==> config.mk <==
export PLATFORM = ihp-sg13g2
export DESIGN_NAME = sci_master
export DESIGN_NICKNAME = d
export VERILOG_FILES = /design/src/rtl/sci_master.sv
export SDC_FILE = /design/constraint.sdc
export NUM_CORES = 1
export LEC_CHECK = 0
export ABC_CLOCK_PERIOD_IN_PS = 1800
export BUFFER_PORTS_ARGS = -buffer_cell sg13g2_buf_2
export CAP_MARGIN = 25
export CORE_UTILIZATION = 40
export CTS_CLUSTER_SIZE = 8
export DETAILED_ROUTE_END_ITERATION = 10
export PLACE_DENSITY = 0.68
export SYNTH_ARGS = -nofsm -noshare
export SYNTH_HDL_FRONTEND = slang
export SYNTH_SLANG_ARGS = --single-unit
==> constraint.sdc <==
create_clock -name CLK -period 1.8 [get_ports CLK]
set_input_delay 0.36 -clock CLK [delete_from_list [all_inputs] [get_ports CLK]]
set_output_delay 0.36 -clock CLK [all_outputs]
set_load 0.02 [all_outputs]
==> src/rtl/sci_master.sv <==
// SCI initiator: turns single-word register read/write requests into the
// serial SCI frame (per-slave CSN, serial REQ, slave ACK and serial RESP).
// One transaction at a time; responses are reported with a one-cycle pulse.
module sci_master #(
    parameter int NUM_SLAVES     = 8,
    parameter int SEL_WIDTH      = 3,
    parameter int ADDR_WIDTH     = 4,
    parameter int DATA_WIDTH     = 8,
    parameter int TIMEOUT_CYCLES = 64
) (
    input  logic                  CLK,
    input  logic                  RSTN,
    input  logic                  REQ_VALID,
    output logic                  REQ_READY,
    input  logic                  REQ_WNR,
    input  logic [SEL_WIDTH-1:0]  REQ_SEL,
    input  logic [ADDR_WIDTH-1:0] REQ_ADDR,
    input  logic [DATA_WIDTH-1:0] REQ_WDATA,
    output logic                  RESP_VALID,
    output logic [DATA_WIDTH-1:0] RESP_RDATA,
    output logic                  RESP_ERR,
    output logic [NUM_SLAVES-1:0] SCI_CSN,
    output logic                  SCI_REQ,
    input  logic                  SCI_RESP,
    input  logic                  SCI_ACK
);

    localparam int MAX_W   = (ADDR_WIDTH > DATA_WIDTH) ? ADDR_WIDTH : DATA_WIDTH;
    localparam int CNT_W   = (MAX_W > 1) ? $clog2(MAX_W) : 1;
    localparam int IDLE_W  = $clog2(TIMEOUT_CYCLES + 1);
    localparam int FRAME_W = ADDR_WIDTH + DATA_WIDTH;

    localparam logic [CNT_W-1:0]  ADDR_LAST = CNT_W'(ADDR_WIDTH - 1);
    localparam logic [CNT_W-1:0]  DATA_LAST = CNT_W'(DATA_WIDTH - 1);
    localparam logic [IDLE_W-1:0] IDLE_LAST = IDLE_W'(TIMEOUT_CYCLES - 1);

    typedef enum logic [2:0] {
        S_IDLE, S_CMD, S_ADDR, S_WDATA, S_WAIT_ACK, S_RDATA, S_DONE
    } state_t;

    state_t                state_q;
    logic                  wnr_q;
    logic [FRAME_W-1:0]    frame_q;     // {addr, wdata}, shifted out MSB first
    logic [CNT_W-1:0]      cnt_q;
    logic [IDLE_W-1:0]     idle_q;
    logic [DATA_WIDTH-1:0] rshift_q;
    logic [NUM_SLAVES-1:0] csn_q;
    logic                  sci_req_q;
    logic                  ready_q;
    logic                  resp_valid_q;
    logic [DATA_WIDTH-1:0] resp_rdata_q;
    logic                  resp_err_q;

    logic [NUM_SLAVES-1:0] csn_d;
    logic                  sel_ok;
    logic                  accept;
    logic [DATA_WIDTH-1:0] rdata_next;
    logic                  done_d;
    logic                  err_d;
    logic [DATA_WIDTH-1:0] data_d;

    assign REQ_READY  = ready_q;
    assign RESP_VALID = resp_valid_q;
    assign RESP_RDATA = resp_rdata_q;
    assign RESP_ERR   = resp_err_q;
    assign SCI_CSN    = csn_q;
    assign SCI_REQ    = sci_req_q;

    assign accept     = REQ_VALID && ready_q;
    assign rdata_next = DATA_WIDTH'({rshift_q, SCI_RESP});

    // Decode the requested slave index into a one-hot active-low chip select.
    always_comb begin
        // NOTE: every combinational output gets a default first so no latch is inferred.
        csn_d  = '1;
        sel_ok = (int'(REQ_SEL) < NUM_SLAVES);
        for (int i = 0; i < NUM_SLAVES; i++) begin
            if (REQ_SEL == SEL_WIDTH'(i)) csn_d[i] = 1'b0;
        end
    end

    // Decide whether this edge completes the transaction, and with what result.
    always_comb begin
        done_d = 1'b0;
        err_d  = 1'b0;
        data_d = '0;
        case (state_q)
            S_IDLE: begin
                if (accept && !sel_ok) begin
                    done_d = 1'b1;
                    err_d  = 1'b1;
                end
            end
            S_WAIT_ACK: begin
                if (SCI_ACK) begin
                    if (wnr_q) begin
                        done_d = 1'b1;
                    end else if (DATA_WIDTH == 1) begin
                        done_d = 1'b1;
                        data_d = rdata_next;
                    end
                end else if (idle_q == IDLE_LAST) begin
                    done_d = 1'b1;
                    err_d  = 1'b1;
                end
            end
            S_RDATA: begin
                if (SCI_ACK) begin
                    if (cnt_q == DATA_LAST) begin
                        done_d = 1'b1;
                        data_d = rdata_next;
                    end
                end else if (idle_q == IDLE_LAST) begin
                    // Partial read data is dropped on timeout.
                    done_d = 1'b1;
                    err_d  = 1'b1;
                end
            end
            default: ;
        endcase
    end

    // Frame sequencer with registered bus and response outputs; reset is synchronous.
    always_ff @(posedge CLK) begin
        // NOTE: sequential state uses non-blocking assignments so every register
        // sees pre-edge values regardless of statement order.
        if (!RSTN) begin
            state_q      <= S_IDLE;
            wnr_q        <= 1'b0;
            frame_q      <= '0;
            cnt_q        <= '0;
            idle_q       <= '0;
            rshift_q     <= '0;
            csn_q        <= '1;
            sci_req_q    <= 1'b0;
            ready_q      <= 1'b1;
            resp_valid_q <= 1'b0;
            resp_rdata_q <= '0;
            resp_err_q   <= 1'b0;
        end else begin
            resp_valid_q <= 1'b0;
            if (done_d) begin
                state_q      <= S_DONE;
                csn_q        <= '1;
                sci_req_q    <= 1'b0;
                ready_q      <= 1'b0;
                resp_valid_q <= 1'b1;
                resp_err_q   <= err_d;
                resp_rdata_q <= data_d;
            end else begin
                case (state_q)
                    S_IDLE: begin
                        if (accept) begin
                            state_q   <= S_CMD;
                            ready_q   <= 1'b0;
                            wnr_q     <= REQ_WNR;
                            frame_q   <= {REQ_ADDR, REQ_WDATA};
                            csn_q     <= csn_d;
                            sci_req_q <= REQ_WNR;
                        end
                    end
                    S_CMD: begin
                        state_q   <= S_ADDR;
                        cnt_q     <= '0;
                        sci_req_q <= frame_q[FRAME_W-1];
                        frame_q   <= frame_q << 1;
                    end
                    S_ADDR: begin
                        if (cnt_q == ADDR_LAST && !wnr_q) begin
                            state_q   <= S_WAIT_ACK;
                            idle_q    <= '0;
                            sci_req_q <= 1'b0;
                        end else begin
                            if (cnt_q == ADDR_LAST) begin
                                state_q <= S_WDATA;
                                cnt_q   <= '0;
                            end else begin
                                cnt_q   <= cnt_q + CNT_W'(1);
                            end
                            sci_req_q <= frame_q[FRAME_W-1];
                            frame_q   <= frame_q << 1;
                        end
                    end
                    S_WDATA: begin
                        if (cnt_q == DATA_LAST) begin
                            state_q   <= S_WAIT_ACK;
                            idle_q    <= '0;
                            sci_req_q <= 1'b0;
                        end else begin
                            cnt_q     <= cnt_q + CNT_W'(1);
                            sci_req_q <= frame_q[FRAME_W-1];
                            frame_q   <= frame_q << 1;
                        end
                    end
                    S_WAIT_ACK: begin
                        // Write ACK and timeout are handled by the done path.
                        if (SCI_ACK) begin
                            state_q  <= S_RDATA;
                            rshift_q <= rdata_next;
                            cnt_q    <= CNT_W'(1);
                            idle_q   <= '0;
                        end else begin
                            idle_q   <= idle_q + IDLE_W'(1);
                        end
                    end
                    S_RDATA: begin
                        if (SCI_ACK) begin
                            rshift_q <= rdata_next;
                            cnt_q    <= cnt_q + CNT_W'(1);
                            idle_q   <= '0;
                        end else begin
                            idle_q   <= idle_q + IDLE_W'(1);
                        end
                    end
                    S_DONE: begin
                        state_q <= S_IDLE;
                        ready_q <= 1'b1;
                    end
                    default: state_q <= S_IDLE;
                endcase
            end
        end
    end

endmodule

==> results of run 1 <==
==> power breakdown <==
part           internal (mW)  switching, mW  total, mW
clock                  0.189          0.248      0.438
sequential              1.69         0.0458       1.74
combinational          0.193          0.248      0.442
==> metrics by stage <==
step	hold WS [ns]	total power, mW	worst slack (ns)
floorplan	0.255	2.09	0.485
global placement	0.281	2.19	0.352
detailed placement	0.282	2.20	0.256
CTS	0.294	2.64	0.312
global route	0.291	2.74	0.128
finish	0.288	2.62	0.327
==> worst max-delay path, delay by kind of cell (launching register included) <==
kind | cells | cell delay (ns)
simple gates | 4 | 0.42
flops | 1 | 0.27
compound gates | 1 | 0.14
buf+inv | 3 | 0.54
==> placed cells by master, fill, tap and decap left out, types with 7 or more instances in the layout <==
master,n
a21oi_1,34
a22oi_1,10
and2_1,10
buf_1,19
buf_2,43
buf_4,9
dfrbpq_1,53
inv_1,24
mux2_1,12
nand2_1,22
nand2b_1,7
nand3_1,7
nand4_1,9
nor2_1,25
nor3_1,20
o21ai_1,35
tiehi,53
==> worst min-delay path by stage <==
stage                    start           to  depth (start not counted)
floorplan            idle_q[6]    idle_q[6]                          2
global placement    frame_q[3]   frame_q[3]                          2
detailed placement   idle_q[6]    idle_q[6]                          2
CTS                   SCI_RESP  rshift_q[0]                          3
global route          SCI_RESP  rshift_q[0]                          3
finish               idle_q[6]    idle_q[6]                          2
==> state kept, by name (all words and copies together) (netlist names) <==
| name | count |
|---|---|
| cnt_q | 3 |
| wnr_q | 1 |
| frame_q | 12 |
| rshift_q | 7 |
| SCI_CSN | 8 |
| state_q | 3 |
| SCI_REQ | 1 |
| idle_q | 7 |
| RESP_ERR | 1 |
| RESP_RDATA | 8 |
| REQ_READY | 1 |
| RESP_VALID | 1 |
==> layer usage <==
| layer | track usage (%) | vias up |
|---|---|---|
| Metal1 | - | 1292 |
| Metal2 | 14.8 | 1027 |
| Metal3 | 9.20 | 37 |
| Metal4 | 0.0858 | 0 |
| Metal5 | 0 | - |
==> kinds of logic after synthesis <==
family / Yosys count
AOI/OAI and AO/OA: 84
buffers and inverters: 38
DFF: 53
muxes: 12
other: 1
and+or+nand+nor: 123
==> layout make-up <==
type / count / area, sq um
repair buffers: 62 / 528
flip-flops and latches: 53 / 2600
clock inverters: 3 / 16.3
tie cells: 53 / 385
multi-input cells: 219 / 2130
clock buffers: 9 / 131
fillers: 728 / 6310
inverters: 21 / 114
==> results.json, run 1 <==
{
  "r2r_end": "frame_q[8]",
  "synth_seq_cells": 53,
  "syn_area_sq_um": 5010,
  "muxShareOfSynthArea_pct": 4.35,
  "drive_above_1_share_pct": 13.6,
  "postPlaceCellArea_sq_um": 5760,
  "place_inst": 408,
  "fin_skew_ns": 0.00788,
  "tns_ns": 0,
  "routed.top_layer": "Metal4",
  "grt_pass1_vias": 2480,
  "cp_slowest_cell": "dfrbpq_1",
  "clk_latency_ns": 0.24,
  "rr_worst_depth": 8,
  "numPortBuffers": 40,
  "rsz0062_at_grt": "false",
  "yosysTopAreaCellShare_pct": 51.8,
  "cp_max_fo": 8,
  "dr_wl_metal4_um": 270,
  "critical_path.most_common_cell": "buf_1",
  "finalCoreUtilization_pct": 48.4,
  "cp-end-kind": "flip-flop",
  "maxCapViolations": 0,
  "slew_viol_final": 0,
  "grt_usage_pct": 5.86,
  "status": "complete, no violations",
  "crit_path_start": "state_q[0]",
  "timing.slew.headroom_pct": 87.0,
  "n_tap_cell": 0,
  "synth_common_cells": "dfrbpq_1, o21ai_1, a21oi_1",
  "clock-sinks": 53,
  "synth_comb_area_leader": "simple AND/OR/NAND/NOR gates",
  "synthXorXnorAreaFrac_pct": 0,
  "r2r-start": "state_q[0]",
  "p_leak_nw": 414,
  "antenna_found_initial": 0,
  "n_antenna_cell": 0,
  "grt_max_degree": 9,
  "dieArea_sq_um": 21600,
  "synth_top_cells_by_area": "dfrbpq_1, o21ai_1, a21oi_1",
  "syn2layout_area_growth_pct": 17.8,
  "fin_crit_ns": 1.47,
  "wl_metal2_mm": 4.78,
  "critPathCapture": "frame_q[8]",
  "synth_ff_type": "dfrbpq_1",
  "wl_mm": 8.85,
  "syn-mean-instance-area_sq_um": 16.1,
  "worstPathArrival_ns": 1.59,
  "drc": 0,
  "antenna_left": 0,
  "ctsHtreeMaxLevel": 3,
  "ys_seq_area_share_pct": 51.8,
  "path_clk_slew_ns": 0.05,
  "cp.required_ns": 1.91,
  "gp_congestion": 0.456,
  "synth.distinct_cells": 31,
  "startpoint_type": "flip-flop",
  "die_w_um": 147,
  "fin_area_sq_um": 5900,
  "finalHoldViolCount": 0,
  "worst_pin_slew_ns": 0.325,
  "netlist_instances": 311,
  "initial_core_util_pct": 41.0,
  "post-route-period-util_pct": 81.8,
  "worstPathCellList": "buf_1 -> nor3_1 -> o21ai_1 -> buf_1 -> nand2_1 -> buf_1 -> nor2_1 -> nor3_1",
  "clk_path_buf_depth": 2,
  "power_density_nw_per_um2": 443,
  "reg2reg_slack_ns": 0.33,
  "vdd_ir_drop_max_uv": 5580,
  "stdcell_count": 420,
  "setup_viol": 0,
  "drv_fanout": 0,
  "grt_pass1_wl_mm": 14.5,
  "yosys.cell_count.top_type": "dfrbpq_1",
  "cts_made_buffers": 9,
  "via_count": 2356,
  "synth_compound_area_share_pct": 16.0,
  "cts_setup_buffers": 0,
  "fin_nets": 440,
  "ctsHoldBuffers": 0,
  "path_class": "reg -> reg",
  "viasPerCell": 5.61,
  "gr-total-overflow": 0,
  "cts_tree": "done",
  "synth_top_area_cell": "dfrbpq_1",
  "first_pass_iters": 4,
  "ctsResizeCount": 0,
  "io_pins": 41,
  "dp_hpwl_mm": 6.89,
  "hold_path.class": "reg -> reg",
  "yosysWarnings": 1,
  "cpPeakStageDelay_ns": 0.27,
  "coreArea_sq_um": 12200,
  "first_iter_violations": 105,
  "rows": 29,
  "fmax_mhz": 679,
  "post_drt_wl_per_cell_um": 21.1,
  "cts_root_buf": "buf_4",
  "die_y_um": 147,
  "wl_metal3_mm": 3.80,
  "synth-simple-area-share_pct": 22.2
}
No activity file was read; power rests on OpenSTA's default activity.
==> run 2: changes to the inputs <==
Settings changed: ABC_CLOCK_PERIOD_IN_PS 1800 to 1430.
Clock period 1.8 ns to 1.43 ns, I/O delays scaled along.
==> run 2 against run 1 <==
Core utilization up 1.3 points; via count up 4.7%; non-clock buffer count increased by 17; critical endpoint is now idle_q[5]; critical path depth did not move; combinational power up 30%; largest cell class unchanged; first-iteration DRC count rose by 1.9%; global-route usage is 0.12 points higher; final area grew 2.7%; fmax up 12%; worst setup slack lost 0.21 ns.
==> results.json, run 2 (synthesized netlist as in run 1, its figures left out) <==
{
  "status": "complete, no violations",
  "grt_pass1_wl_mm": 14.9,
  "cp-end-kind": "flip-flop",
  "post-route-period-util_pct": 91.8,
  "grt_pass1_vias": 2500,
  "critical_path.most_common_cell": "o21ai_1",
  "gr-total-overflow": 0,
  "antenna_left": 0,
  "multi_input_area_sq_um": 2140,
  "path_class": "reg -> reg",
  "drc": 0,
  "io_pins": 41,
  "fmax_mhz": 762,
  "clock_power_share_pct": 16.6,
  "numPortBuffers": 40,
  "final_cell_mix": "tiehi, dfrbpq_1, buf_2, o21ai_1, a21oi_1",
  "p_sw_mw": 0.684,
  "drive_above_1_share_pct": 14.6,
  "worstPathCellList": "buf_2 -> and2_1 -> o21ai_1 -> o21ai_1 -> nand3_1 -> buf_4 -> or3_1 -> a21oi_1",
  "wl_mm": 9.19,
  "timing.slew.headroom_pct": 89.3,
  "cts_tree": "done",
  "largest_reg_flops": 12,
  "maxCapViolations": 0,
  "setup_viol": 0,
  "startpoint_type": "flip-flop",
  "power_density_nw_per_um2": 547,
  "first_pass_iters": 4,
  "viasPerCell": 5.64,
  "fin_nets": 457,
  "die_w_um": 147,
  "pwr-share-seq_pct": 66.1,
  "p_leak_nw": 404,
  "power_frac_comb_pct": 17.3,
  "fin_crit_ns": 1.31,
  "die_y_um": 147,
  "first_iter_violations": 107,
  "tns_ns": 0,
  "finalCoreUtilization_pct": 49.6,
  "antenna_found_initial": 0,
  "rsz0062_at_grt": "false",
  "cpPeakStageDelay_ns": 0.23,
  "fin_skew_ns": 0.00475,
  "setup_ws_ns": 0.118,
  "internal_power_mw": 2.63,
  "hold_path.class": "in -> reg",
  "n_tap_cell": 0,
  "dieArea_sq_um": 21600,
  "worst_pin_slew_ns": 0.268,
  "critPathBufInv": 2,
  "rows": 29,
  "power_mw": 3.31,
  "max_flop_register": "frame_q",
  "cp_max_fo": 8,
  "coreArea_sq_um": 12200,
  "switching_share_pct": 20.6,
  "worstPathArrival_ns": 1.42,
  "dpl_worst_slack_ns": 0.0804,
  "clk_path_buf_depth": 2,
  "initial_core_util_pct": 41.0,
  "vdd_ir_drop_max_uv": 3670,
  "ctsHtreeMaxLevel": 3,
  "ctsHoldBuffers": 0,
  "crit_family": "simple AND/OR/NAND/NOR gates",
  "gp_congestion": 0.455,
  "slew_viol_final": 0,
  "grt_max_degree": 9,
  "via_count": 2466,
  "drv_fanout": 0,
  "path_clk_slew_ns": 0.05,
  "post_drt_wl_per_cell_um": 21.0,
  "syn2layout_area_growth_pct": 21.0,
  "finalHoldViolCount": 0,
  "regArea_sq_um": 2600,
  "dp_hpwl_mm": 7.08,
  "fillers": 734,
  "cp_slowest_cell": "dfrbpq_2",
  "hold-worst-slack_ns": 0.232,
  "clk_latency_ns": 0.23,
  "grt_usage_pct": 5.98,
  "cp.required_ns": 1.54,
  "cts_root_buf": "buf_4",
  "n_antenna_cell": 0,
  "cts_made_buffers": 9,
  "final_common_cell": "tiehi",
  "clock-sinks": 53
}
## run 2: cell types whose count changed in the layout (fill, tap and decap cells not counted)
cell	delta
dfrbpq_2	+1
buf_8	+1
nand2_2	+1
buf_4	+1
and4_1	-1
nand2_1	-1
dfrbpq_1	-1
and4_2	+1
buf_1	+13
buf_2	+2
## run 2: worst reg2reg max path, stage by stage, from the launching register on
cell and delay (ns):
dfrbpq_2 0.23, buf_2 0.12, and2_1 0.11, o21ai_1 0.09
o21ai_1 0.20, nand3_1 0.13, buf_4 0.11, or3_1 0.13
a21oi_1 0.07
## run 2: metrics by stage
| step | area [sq um] | cells |
|---|---|---|
| 2_1_floorplan | 5390 | 363 |
| 3_3_place_gp | 5850 | 420 |
| 3_5_place_dp | 5850 | 420 |
| 4_1_cts | 5990 | 432 |
| 5_1_grt | 6060 | 437 |
| 6_report | 6060 | 437 |
## run 2: area by class of cell
| class | count | share of cell area, % |
|---|---|---|
| Sequential cell | 53 | 42.9 |
| Tie cell | 53 | 6.35 |
| Inverter | 21 | 1.89 |
| Clock inverter | 3 | 0.269 |
| Clock buffer | 9 | 2.16 |
| Timing Repair Buffer | 79 | 11.2 |
| Multi-Input combinational cell | 219 | 35.3 |
## run 2: metal layers
metal	wire length [um]	vias to the layer above	global-route usage, %
Metal1	-	1332	-
Metal2	4930	1087	15.2
Metal3	4010	45	9.38
Metal5	34	-	0
Metal4	215	2	0
## run 2: timing repair
item / in CTS / in global routing
gates resized for setup: 0 / 3
setup buffers: 0 / 5
endpoints found under the setup margin: 0 / 13
## run 2: final timing paths
path	to	start	cells after the start	slack, ns
max	idle_q[5]	state_q[0]	8	0.12
min reg2reg	frame_q[8]	frame_q[8]	2	0.30
min	rshift_q[0]	SCI_RESP	3	0.23
max reg2reg	idle_q[5]	state_q[0]	8	0.12
## run 2: power groups by stage
stage / Sequential (mW) / Combinational [mW] / Clock (mW)
2_1_floorplan: 2.20 / 0.426 / 0
3_3_place_gp: 2.21 / 0.561 / 0
3_5_place_dp: 2.22 / 0.569 / 0
4_1_cts: 2.19 / 0.570 / 0.580
5_1_grt: 2.20 / 0.643 / 0.637
6_report: 2.19 / 0.574 / 0.549
==> run 3: changes to the inputs <==
Settings changed: RECOVER_POWER from default to 50.
==> run 3 against run 2 <==
Sequential share of layout area increased by 0.27 points; first-iteration DRC count decreased by 28%; flip-flop and latch count unchanged; critical endpoint unchanged; largest power group unchanged; core utilization decreased by 0.31 points; routed wire length decreased by 0.48%; hold slack improved by 0.00064 ns.
==> results.json, run 3 (synthesized netlist as in run 1, its figures left out) <==
{
  "status": "complete, no violations",
  "final_cell_mix": "tiehi, buf_1, dfrbpq_1, o21ai_1, a21oi_1",
  "cp.required_ns": 1.54,
  "path_class": "reg -> reg",
  "vdd_ir_drop_max_uv": 3700,
  "cts_root_buf": "buf_4",
  "wl_mm": 9.14,
  "reg2reg_slack_ns": 0.12,
  "n_antenna_cell": 0,
  "clk_path_buf_depth": 2,
  "hold_path.class": "in -> reg",
  "dp_hpwl_mm": 7.08,
  "r2r_end": "idle_q[5]",
  "fmax_mhz": 763,
  "initial_core_util_pct": 41.0,
  "fin_skew_ns": 0.00524,
  "first_pass_iters": 4,
  "io_pins": 41,
  "die_y_um": 147,
  "maxCapViolations": 0,
  "worst_pin_slew_ns": 0.271,
  "tns_ns": 0,
  "cts_tree": "done",
  "drc": 0,
  "crit_path_start": "state_q[0]",
  "hold-worst-slack_ns": 0.233,
  "rsz0062_at_grt": "false",
  "grt_max_degree": 9,
  "timing.slew.headroom_pct": 89.2,
  "clock-sinks": 53,
  "p_leak_nw": 404,
  "gp_congestion": 0.455,
  "largest_reg_flops": 12,
  "startpoint_type": "flip-flop",
  "finalHoldViolCount": 0,
  "gr-total-overflow": 0,
  "post_drt_wl_per_cell_um": 20.9,
  "antenna_found_initial": 0,
  "clk_latency_ns": 0.23,
  "worstPathArrival_ns": 1.42,
  "power_density_nw_per_um2": 549,
  "n_tap_cell": 0,
  "setup_viol": 0,
  "cp_max_fo": 8,
  "post-route-period-util_pct": 91.7,
  "dieArea_sq_um": 21600,
  "rr_worst_depth": 8,
  "fin_crit_ns": 1.31,
  "via_count": 2454,
  "die_w_um": 147,
  "cp-end-kind": "flip-flop",
  "drv_fanout": 0,
  "fin_nets": 457,
  "coreArea_sq_um": 12200,
  "syn2layout_area_growth_pct": 20.2,
  "r2r-start": "state_q[0]",
  "first_iter_violations": 77,
  "regArea_sq_um": 2600,
  "ctsHtreeMaxLevel": 3,
  "max_flop_register": "frame_q",
  "fillers": 739,
  "critPathCapture": "idle_q[5]",
  "viasPerCell": 5.62,
  "antenna_left": 0,
  "slew_viol_final": 0,
  "path_clk_slew_ns": 0.05,
  "ctsHoldBuffers": 0,
  "cts_made_buffers": 9,
  "drive_above_1_share_pct": 9.84,
  "multi_input_area_sq_um": 2140,
  "numPortBuffers": 40,
  "grt_pass1_vias": 2500,
  "worstHoldStart": "RSTN",
  "grt_usage_pct": 5.98,
  "rows": 29,
  "grt_pass1_wl_mm": 14.9,
  "power_mw": 3.31
}
==> run 3: changes by cell type in the layout (fill, tap and decap cells not counted) <==
cell and delta:
buf_2 -21, buf_1 +21
==> run 3: worst min path at each step <==
| stage | to | depth (start not counted) |
|---|---|---|
| finish | state_q[1] | 3 |
| global route | rshift_q[0] | 3 |
| CTS | RESP_RDATA[0] | 3 |
| detailed placement | frame_q[9] | 2 |
| global placement | frame_q[9] | 2 |
| floorplan | idle_q[6] | 2 |
==> run 3: timing repair <==
item / 4_1_cts / 5_1_grt
resized for setup: 0 / 3
setup buffers: 0 / 5
endpoints found under the setup margin: 0 / 13
==> run 3: worst max-delay path, cell delays in order (launching register included) <==
cell and delay [ns]:
dfrbpq_2 0.23, buf_2 0.12, and2_1 0.11, o21ai_1 0.09, o21ai_1 0.19, nand3_1 0.13
buf_4 0.11, or3_1 0.13, a21oi_1 0.07
==> run 3: area by class of cell <==
| type | instances | area share [%] |
|---|---|---|
| Sequential cell | 53 | 43.1 |
| Multi-Input combinational cell | 219 | 35.5 |
| Timing Repair Buffer | 79 | 10.6 |
| Tie cell | 53 | 6.39 |
| Clock buffer | 9 | 2.17 |
| Inverter | 21 | 1.90 |
| Clock inverter | 3 | 0.271 |
==> run 3: power by group <==
| group | internal [mW] | switching [mW] |
|---|---|---|
| clock | 0.238 | 0.311 |
| sequential | 2.13 | 0.0585 |
| combinational | 0.253 | 0.313 |
==> run 3: per-stage QoR <==
step                      std cells  worst slack (ns)  utilization (%)  cell area (sq um)
final                           437             0.119             49.3               6020
after global routing            437           0.00521             49.3               6020
after CTS                       432            0.0513             49.1               5990
after detailed placement        420            0.0804             47.9               5850
after global placement          420             0.104             47.9               5850
after floorplan                 363             0.189                -               5390
==> run 3: routing by layer <==
layer	vias up	part of all wire [%]	wire length, um	GRT usage [%]
Metal3	48	44	4010	9.38
Metal5	-	0.37	34	0
Metal4	2	2.6	236	0
Metal1	1330	-	-	-
Metal2	1074	53	4860	15.2
